--- config.mk ---
export PLATFORM = asap7
export DESIGN_NAME = sync_fifo_param
export DESIGN_NICKNAME = d
export VERILOG_FILES = /design/src/rtl/sync_fifo_param.sv
export SDC_FILE = /design/constraint.sdc
export NUM_CORES = 1
export LEC_CHECK = 0
export BUFFER_PORTS_ARGS = -buffer_cell BUFx2_ASAP7_75t_R
export CAP_MARGIN = 0
export CORE_MARGIN = 1.2
export CORE_UTILIZATION = 45
export CORNER = BC
export DETAILED_ROUTE_END_ITERATION = 8
export GPL_TIMING_DRIVEN = 0
export SYNTH_ARGS = -nofsm -noshare
export SYNTH_HDL_FRONTEND = slang
export SYNTH_SLANG_ARGS = --single-unit
--- constraint.sdc ---
# times in ps, capacitances in fF
create_clock -name clk -period 383 [get_ports clk]
set_input_delay 114.9 -clock clk [delete_from_list [all_inputs] [get_ports clk]]
set_output_delay 114.9 -clock clk [all_outputs]
set_load 1 [all_outputs]
--- src/rtl/sync_fifo_param.sv ---
// Single-clock parametrised FIFO with occupancy count, programmable almost-full/empty
// thresholds and a selectable first-word-fall-through read port.
module sync_fifo_param #(
  parameter int DATA_WIDTH = 8,
  parameter int DEPTH      = 16,
  parameter int AF_LEVEL   = 14,
  parameter int AE_LEVEL   = 2,
  parameter int FWFT       = 0
) (
  input  logic                    clk,
  input  logic                    rst,
  input  logic                    wr_en,
  input  logic [DATA_WIDTH-1:0]   wdata,
  input  logic                    rd_en,
  output logic [DATA_WIDTH-1:0]   rdata,
  output logic                    rd_valid,
  output logic                    full,
  output logic                    empty,
  output logic                    almost_full,
  output logic                    almost_empty,
  output logic [$clog2(DEPTH):0]  count,
  output logic                    overflow,
  output logic                    underflow
);

  localparam int AW = $clog2(DEPTH);
  localparam int PW = AW + 1;

  localparam logic [PW-1:0] DEPTH_C = PW'(DEPTH);
  localparam logic [PW-1:0] AF_C    = PW'(AF_LEVEL);
  localparam logic [PW-1:0] AE_C    = PW'(AE_LEVEL);

  logic [DATA_WIDTH-1:0] mem_q [DEPTH];

  logic [PW-1:0] wr_ptr_q, wr_ptr_d;
  logic [PW-1:0] rd_ptr_q, rd_ptr_d;
  logic          overflow_q, underflow_q;
  logic [AW-1:0] wr_idx, rd_idx;
  logic          wr_acc, rd_acc;

  assign wr_idx = wr_ptr_q[AW-1:0];
  assign rd_idx = rd_ptr_q[AW-1:0];

  // Occupancy is the wrap-aware pointer difference; both pointers are registered,
  // so count and every flag settle in the cycle after the accepting edge.
  assign count        = wr_ptr_q - rd_ptr_q;
  assign full         = (count == DEPTH_C);
  assign empty        = (count == '0);
  assign almost_full  = (count >= AF_C);
  assign almost_empty = (count <= AE_C);

  // A full FIFO still takes a write when a read frees a slot on the same edge.
  assign rd_acc = rd_en & ~empty;
  assign wr_acc = wr_en & (~full | rd_acc);

  always_comb begin
    wr_ptr_d = wr_ptr_q;
    rd_ptr_d = rd_ptr_q;
    if (wr_acc) wr_ptr_d = wr_ptr_q + PW'(1);
    if (rd_acc) rd_ptr_d = rd_ptr_q + PW'(1);
  end

  always_ff @(posedge clk or posedge rst) begin
    if (rst) begin
      wr_ptr_q    <= '0;
      rd_ptr_q    <= '0;
      overflow_q  <= 1'b0;
      underflow_q <= 1'b0;
    end else begin
      wr_ptr_q    <= wr_ptr_d;
      rd_ptr_q    <= rd_ptr_d;
      overflow_q  <= wr_en & ~wr_acc;
      underflow_q <= rd_en & ~rd_acc;
    end
  end

  assign overflow  = overflow_q;
  assign underflow = underflow_q;

  // Storage is never reset so it can map onto block RAM.
  always_ff @(posedge clk) begin
    if (wr_acc) mem_q[wr_idx] <= wdata;
  end

  generate
    if (FWFT != 0) begin : g_fwft
      // Head word is presented combinationally; zero while nothing is stored.
      assign rdata    = empty ? '0 : mem_q[rd_idx];
      assign rd_valid = ~empty;
    end else begin : g_std
      logic [DATA_WIDTH-1:0] rdata_q;
      logic                  rd_valid_q;

      always_ff @(posedge clk or posedge rst) begin
        if (rst) begin
          rdata_q    <= '0;
          rd_valid_q <= 1'b0;
        end else begin
          rd_valid_q <= rd_acc;
          if (rd_acc) rdata_q <= mem_q[rd_idx];
        end
      end

      assign rdata    = rdata_q;
      assign rd_valid = rd_valid_q;
    end
  endgenerate

endmodule

# ---- After elaboration in Yosys (flattened, before gate mapping)
# Memory sizes are Yosys's and may differ from the RTL's. A register that Yosys moved wholly into a read port is not among the register bits.
# Cells that the tools add are included.
dict set report op_classes {
  order_cmp 2
  n_bitwise 9
  mux 2
  reduce_logical 1
  addsub 3
  eq_ne 1
}
# cell count
set op_table {}
lappend op_table {{adder 5 x 1 -> 5 bit (second input constant)} 2}
lappend op_table {{equality test 5 bit (second input constant)} 1}
lappend op_table {{>= comparator 5 x 4 -> 1 bit (second input constant)} 1}
lappend op_table {{<= comparator 5 x 2 -> 1 bit (second input constant)} 1}
lappend op_table {{logical NOT 5 bit} 1}
lappend op_table {{subtractor 5 bit} 1}
lappend op_table {{bitwise AND 1 bit} 4}
lappend op_table {{inverter 1 bit} 4}
lappend op_table {{2-to-1 mux 1 bit} 2}
lappend op_table {{OR 1 bit} 1}
dict set report word_totals {
  inputBits 12
  ram_bits 128
  n_memories 1
  reg_bits 13
  out_inout_bits 20
  word_cells 24
}
# memory depth word_bits read_ports rd_ports_with_merged_regs write_ports line_no
set memory_table {}
lappend memory_table {mem_q 16 8 1 1 1 33} ;# logic [DATA_WIDTH-1:0] mem_q [DEPTH];

# ---- Logic depth before layout (Yosys ltp)
dict set report logic_depth {
  word_depth 8
  depth_mapped 15
  ltp_nobuf 10
}

# ---- Worst setup path after synthesis
# No wires, ideal clock.
dict set report synth_timing {
  path_type {register to output}
  startpoint {register rd_ptr_q[0]}
  endpoint {output almost_empty}
  stages_incl_launch_ff 13
  path_buffers 2
  setup_slack_ps 25.2
  t_required_ps 268.1
  t_arrival_ps 242.9
  cell_sequence {DFFASRHQNx1 -> BUFx2 -> INVx2 -> BUFx2 -> AND2x2 -> FAx1 -> INVx1 -> AO21x1 -> AO221x1 -> NAND2x1 -> INVx1 -> OR3x1 -> INVx1}
}
dict set report synth_between {
  elab_chain_len 2
}
# item line_no
set synth_rtl {}
lappend synth_rtl {{start: declaration} 36} ;# logic [PW-1:0] rd_ptr_q, rd_ptr_d;
lappend synth_rtl {{start signal: assignment} 71} ;# rd_ptr_q <= rd_ptr_d;
lappend synth_rtl {{subtractor 5 bit} 46} ;# assign count = wr_ptr_q - rd_ptr_q;
lappend synth_rtl {{via count[4]} 21} ;# output logic [$clog2(DEPTH):0] count,
lappend synth_rtl {{<= comparator 5 x 2 -> 1 bit} 50} ;# assign almost_empty = (count <= AE_C);
lappend synth_rtl {{end: declaration} 20} ;# output logic almost_empty,
# The timed path passes the listed nets, and every way through them passes these cells.

# ---- Final worst setup path
dict set report layout_timing {
  startpoint {register rd_ptr_q[0]}
  endpoint {output almost_empty}
}
dict set report layout_between {
  elab_chain_len 2
}
# item line_no
set layout_rtl {}
lappend layout_rtl {{subtractor 5 bit} 46}
lappend layout_rtl {{<= comparator 5 x 2 -> 1 bit} 50}
# Every way passes these cells.

==> results by group <==
Status
  – Outcome: finished with violations
  – Violations in the final reports: setup timing

CTS
  – Clock transition at path regs: 12 ps
  – Number of buffers created by CTS: 17
  – Worst-case clock buffer depth: 2
  – Htree depth: 4
  – TritonCTS clock tree: done
  – Total number of clock tree sinks: 149
  – Number of buffers inserted by hold repair at cts: 0
  – Cell at the root of the clock tree: BUFx4
  – Later-pin clock latency in the skew report: 66 ps

Timing
  – Worst-margin pin slew: 130.9 ps
  – Top achievable clock speed: 2472 MHz
  – Unrepaired setup endpoints after global routing: yes
  – Max-slew violations: 0
  – Post-route fraction of the period consumed by the critical path: 105.6%
  – PnR worst setup slack: -21.54 ps
  – Max_slew headroom: 59.10%
  – Number of setup violations in the final report: 5
  – Final clock skew: 8.274 ps
  – Final hold violations: 0
  – Fin crit period: 404.5 ps

Yosys
  – Compound-gate portion of the synthesized area: 21.95%
  – Post-synthesis async set-or-reset flop share: 14.09%
  – Number of flip-flops and latches in the synthesized netlist: 149
  – Post-Syn Area: 113.1 sq um
  – Biggest area consumer among synthesized cells: DFFHQNx1
  – XOR/XNOR share of the synthesized area: 2.063%
  – Dominant combinational cell family by area after synthesis: simple AND/OR/NAND/NOR gates
  – Area share of fa/ha/maj cells after synthesis: 0.2966%
  – Count of warnings emitted by yosys: 1
  – Sequential cell area fraction in the yosys report: 40.05%
  – Most used flip-flop cell after synthesis: DFFHQNx1
  – Number of distinct library cell variants in the gate-level netlist after synthesis: 39
  – Post-Synthesis Mean Instance Area: 0.1312 sq um
  – Number of cells produced by synthesis: 862
  – Simple-gate share of the synthesized area: 23.13%
  – Top area cells in the synthesized netlist: DFFHQNx1, NAND2x1, OA21x2
  – Area fraction of the dominant cell type after synthesis: 33.01%

Pwr
  – Reg power frac: 32.9%
  – Switching power as a share of total power: 34.90%
  – Total power divided by cell area: 31,470 nW/um^2
  – Internal Dissipation: 2.608 mW
  – Clock share of power: 15.4%
  – Gate power share: 51.8%
  – Power Total: 4.006 mW
  – Reported net switching power: 1.398 mW
  – Pleak: 87.08 nW
  – Worst IR Drop VDD: 13.55 mV

Critical path
  – Cell type group with the largest total delay on the critical path: buffers and inverters
  – R2r startpoint: rd_ptr_q[0]
  – Slowest library cell on the worst path: DFFASRHQNx1
  – Worst setup EP type: output port
  – Most common cell type on the critical path: INVx1
  – Setup Crit Path Kind: reg -> out
  – Data arrival time at the worst-slack endpoint: 290 ps
  – Critical Path Start: rd_ptr_q[0]
  – Buf/Inv on CP: 6
  – Largest stage delay, worst path: 42 ps
  – Required time worst endpoint: 268 ps
  – Series of cell instances along the critical path: BUFx6f -> INVx5 -> AND2x4 -> FAx1 -> INVx1 -> AO21x1 -> AO221x1 -> NAND2x1 -> INVx2 -> OR3x1 -> INVx1 -> BUFx3
  – Kind of start point of the critical path: flip-flop
  – Worst-path maximum fanout: 3
  – Worst R2R Setup Slack: 50 ps

Final layout
  – Layout filler cell count: 1,327
  – Multi-input gate area in the final layout: 53.70 sq um
  – Net total in the final layout: 960
  – FF+latch area: 45.29 sq um
  – Area delta synth->final: 12.57%
  – Count of antenna diodes in the layout: 0
  – Share of final-layout standard cells stronger than drive strength 1: 40.63%
  – Final cell utilization of the core: 51.55%

Worst hold path
  – Type of the tightest min-delay check: reg -> reg
  – Hold Path Origin: rd_ptr_q[4]

Route
  – Detailed-router iteration count before antenna repair: 4
  – Via count: 7,729
  – Wire length per cell after detailed routing: 2.542 um
  – Starting DRC count in detailed routing: 151
  – DR vias/cell: 7.183
  – Routed wire length: 2.735 mm
  – DR WL M4: 183 um
  – Amount of wire on M3 after detailed routing: 1.341 mm
  – M2 WL: 1.171 mm
  – Antenna Nets Post-Route: 0
  – DRC violations left: 0

Global route
  – Global-route wire length before repair: 4.039 mm
  – Number of global-route vias before repair: 6,833
  – GR Util All Layers: 9.844%
  – Pin count of the biggest net entering global routing: 22
  – Global route overflow: 0

Floorplan
  – Placeable core region: 246.9 sq um
  – Die Span X: 18.25 um
  – Area of the die: 333.1 sq um
  – Number of I/O pins: 32
  – Initial standard-cell utilization of the core: 45.79%
  – Die height: 18.25 um
  – FP Rows: 58

Placement
  – DP Worst Slack: -20.43 ps
  – IO Port Bufs: 31
  – HPWL reported at the end of detailed placement: 1.950 mm
  – Routability congestion estimate: 0.5801

Flow run
  – Max-cap violations: 0
==> power by group through the flow <==
stage	clock, mW	sequential [mW]	combinational [mW]
finish	0.617	1.32	2.07
global route	0.637	1.33	2.16
CTS	0.618	1.32	2.05
detailed placement	0	1.34	1.97
global placement	0	1.34	1.96
floorplan	0	1.32	1.68
==> synth_stat cells (2+ instances only) <==
master and count:
NAND2x1 198, OA21x2 138, DFFHQNx1 128, INVx1 86, OA211x2 65, OR3x1 56
BUFx2 37, AND3x1 21, DFFASRHQNx1 21, BUFx6f 19, AO21x1 17, BUFx12f 15
AND2x2 11, XNOR2x1 6, BUFx3 4, NOR2x1 4, XNOR2x2 4, XOR2x2 4
OAI21x1 3, OR4x1 3, BUFx4f 2, INVx2 2, INVx3 2
==> cell families after synthesis <==
| family | Yosys count |
|---|---|
| buffers and inverters | 168 |
| flip-flops | 149 |
| other | 1 |
| AO/OA/AOI/OAI | 231 |
| XOR/XNOR | 14 |
| AND/OR/NAND/NOR | 297 |
| adder cells (fa/ha/maj) | 2 |
==> worst reg2reg max path: stages (launching register included) <==
cell and delay [ps]:
DFFASRHQNx1 42, BUFx6f 16, INVx5 8, AND2x4 17, FAx1 23, BUFx3 20, XNOR2x1 17, XNOR2x1 22
NOR3x1 11, OA21x2 17, BUFx3 15, BUFx3 13, BUFx6f 15, AO21x1 21, BUFx6f 19, BUFx12f 18
NAND2x1 12, OA21x2 16
==> registers in the layout, summed over array words and instances (netlist names) <==
register   cells
mem_q        128
overflow       1
rd_ptr_q       5
rd_valid       1
rdata          8
underflow      1
wr_ptr_q       5
==> routing by layer <==
layer / share of wire (%) / global-route usage [%]
M7: 0 / 0
M2: 43 / 23.92
M3: 49 / 19.97
M6: 0 / 0
M4: 6.7 / 2.252
M5: 1.4 / 1.617
==> final cells by class <==
class / instances / share of cell area (%)
clock buffers: 22 / 3.597
well taps: 116 / 2.658
clock inverters: 10 / 1.088
repair buffers: 48 / 3.001
multi-input cells: 544 / 42.19
inverters: 91 / 3.299
flip-flops and latches: 149 / 35.58
tie cells: 21 / 0.7217
plain buffers: 75 / 7.869
==> path summary, 6_finish.rpt <==
kind / end / cells after the start
min reg2reg: rd_ptr_q[4] / 1
max: almost_empty / 12
max reg2reg: mem_q[2][5] / 17
min: rd_ptr_q[4] / 1
min in group asynchronous: rdata[4] / 2
max in group asynchronous: rd_ptr_q[2] / 2
==> layout by cell type, fill, tap and decap left out, types with 3 or more instances in the layout <==
master,instances
INVx5,5
DFFASRHQNx1,21
BUFx12f,15
BUFx3,26
AO21x1,17
BUFx12,3
NOR2x1,4
INVx4,3
XNOR2x1,6
OA211x2,65
NAND2x1,198
BUFx2,60
OR3x1,56
XOR2x2,4
OAI21x1,3
INVx3,5
DFFHQNx1,128
AND3x1,21
BUFx6f,22
OA21x2,138
XNOR2x2,4
OR4x1,3
TIEHIx1,21
AND2x2,10
INVx1,85
BUFx10,16
==> timing repair <==
item,in CTS,in global routing
pin swaps,6,7
setup buffers,13,5
resized for setup,18,5
endpoints found under the setup margin,7,6
==> metrics by stage <==
stage / cell area [sq um] / setup TNS (ps) / cells / hold WS (ps)
CTS: 127.0 / -107.3 / 1073 / 41.81
global route: 127.3 / -143.8 / 1076 / 42.78
floorplan: 113.9 / 0 / 882 / 39.44
global placement: 119.6 / -45.43 / 1029 / 41.17
detailed placement: 119.6 / -40.51 / 1029 / 41.61
finish: 127.3 / -79.24 / 1076 / 41.35
Power figures use the tool's default switching activity.
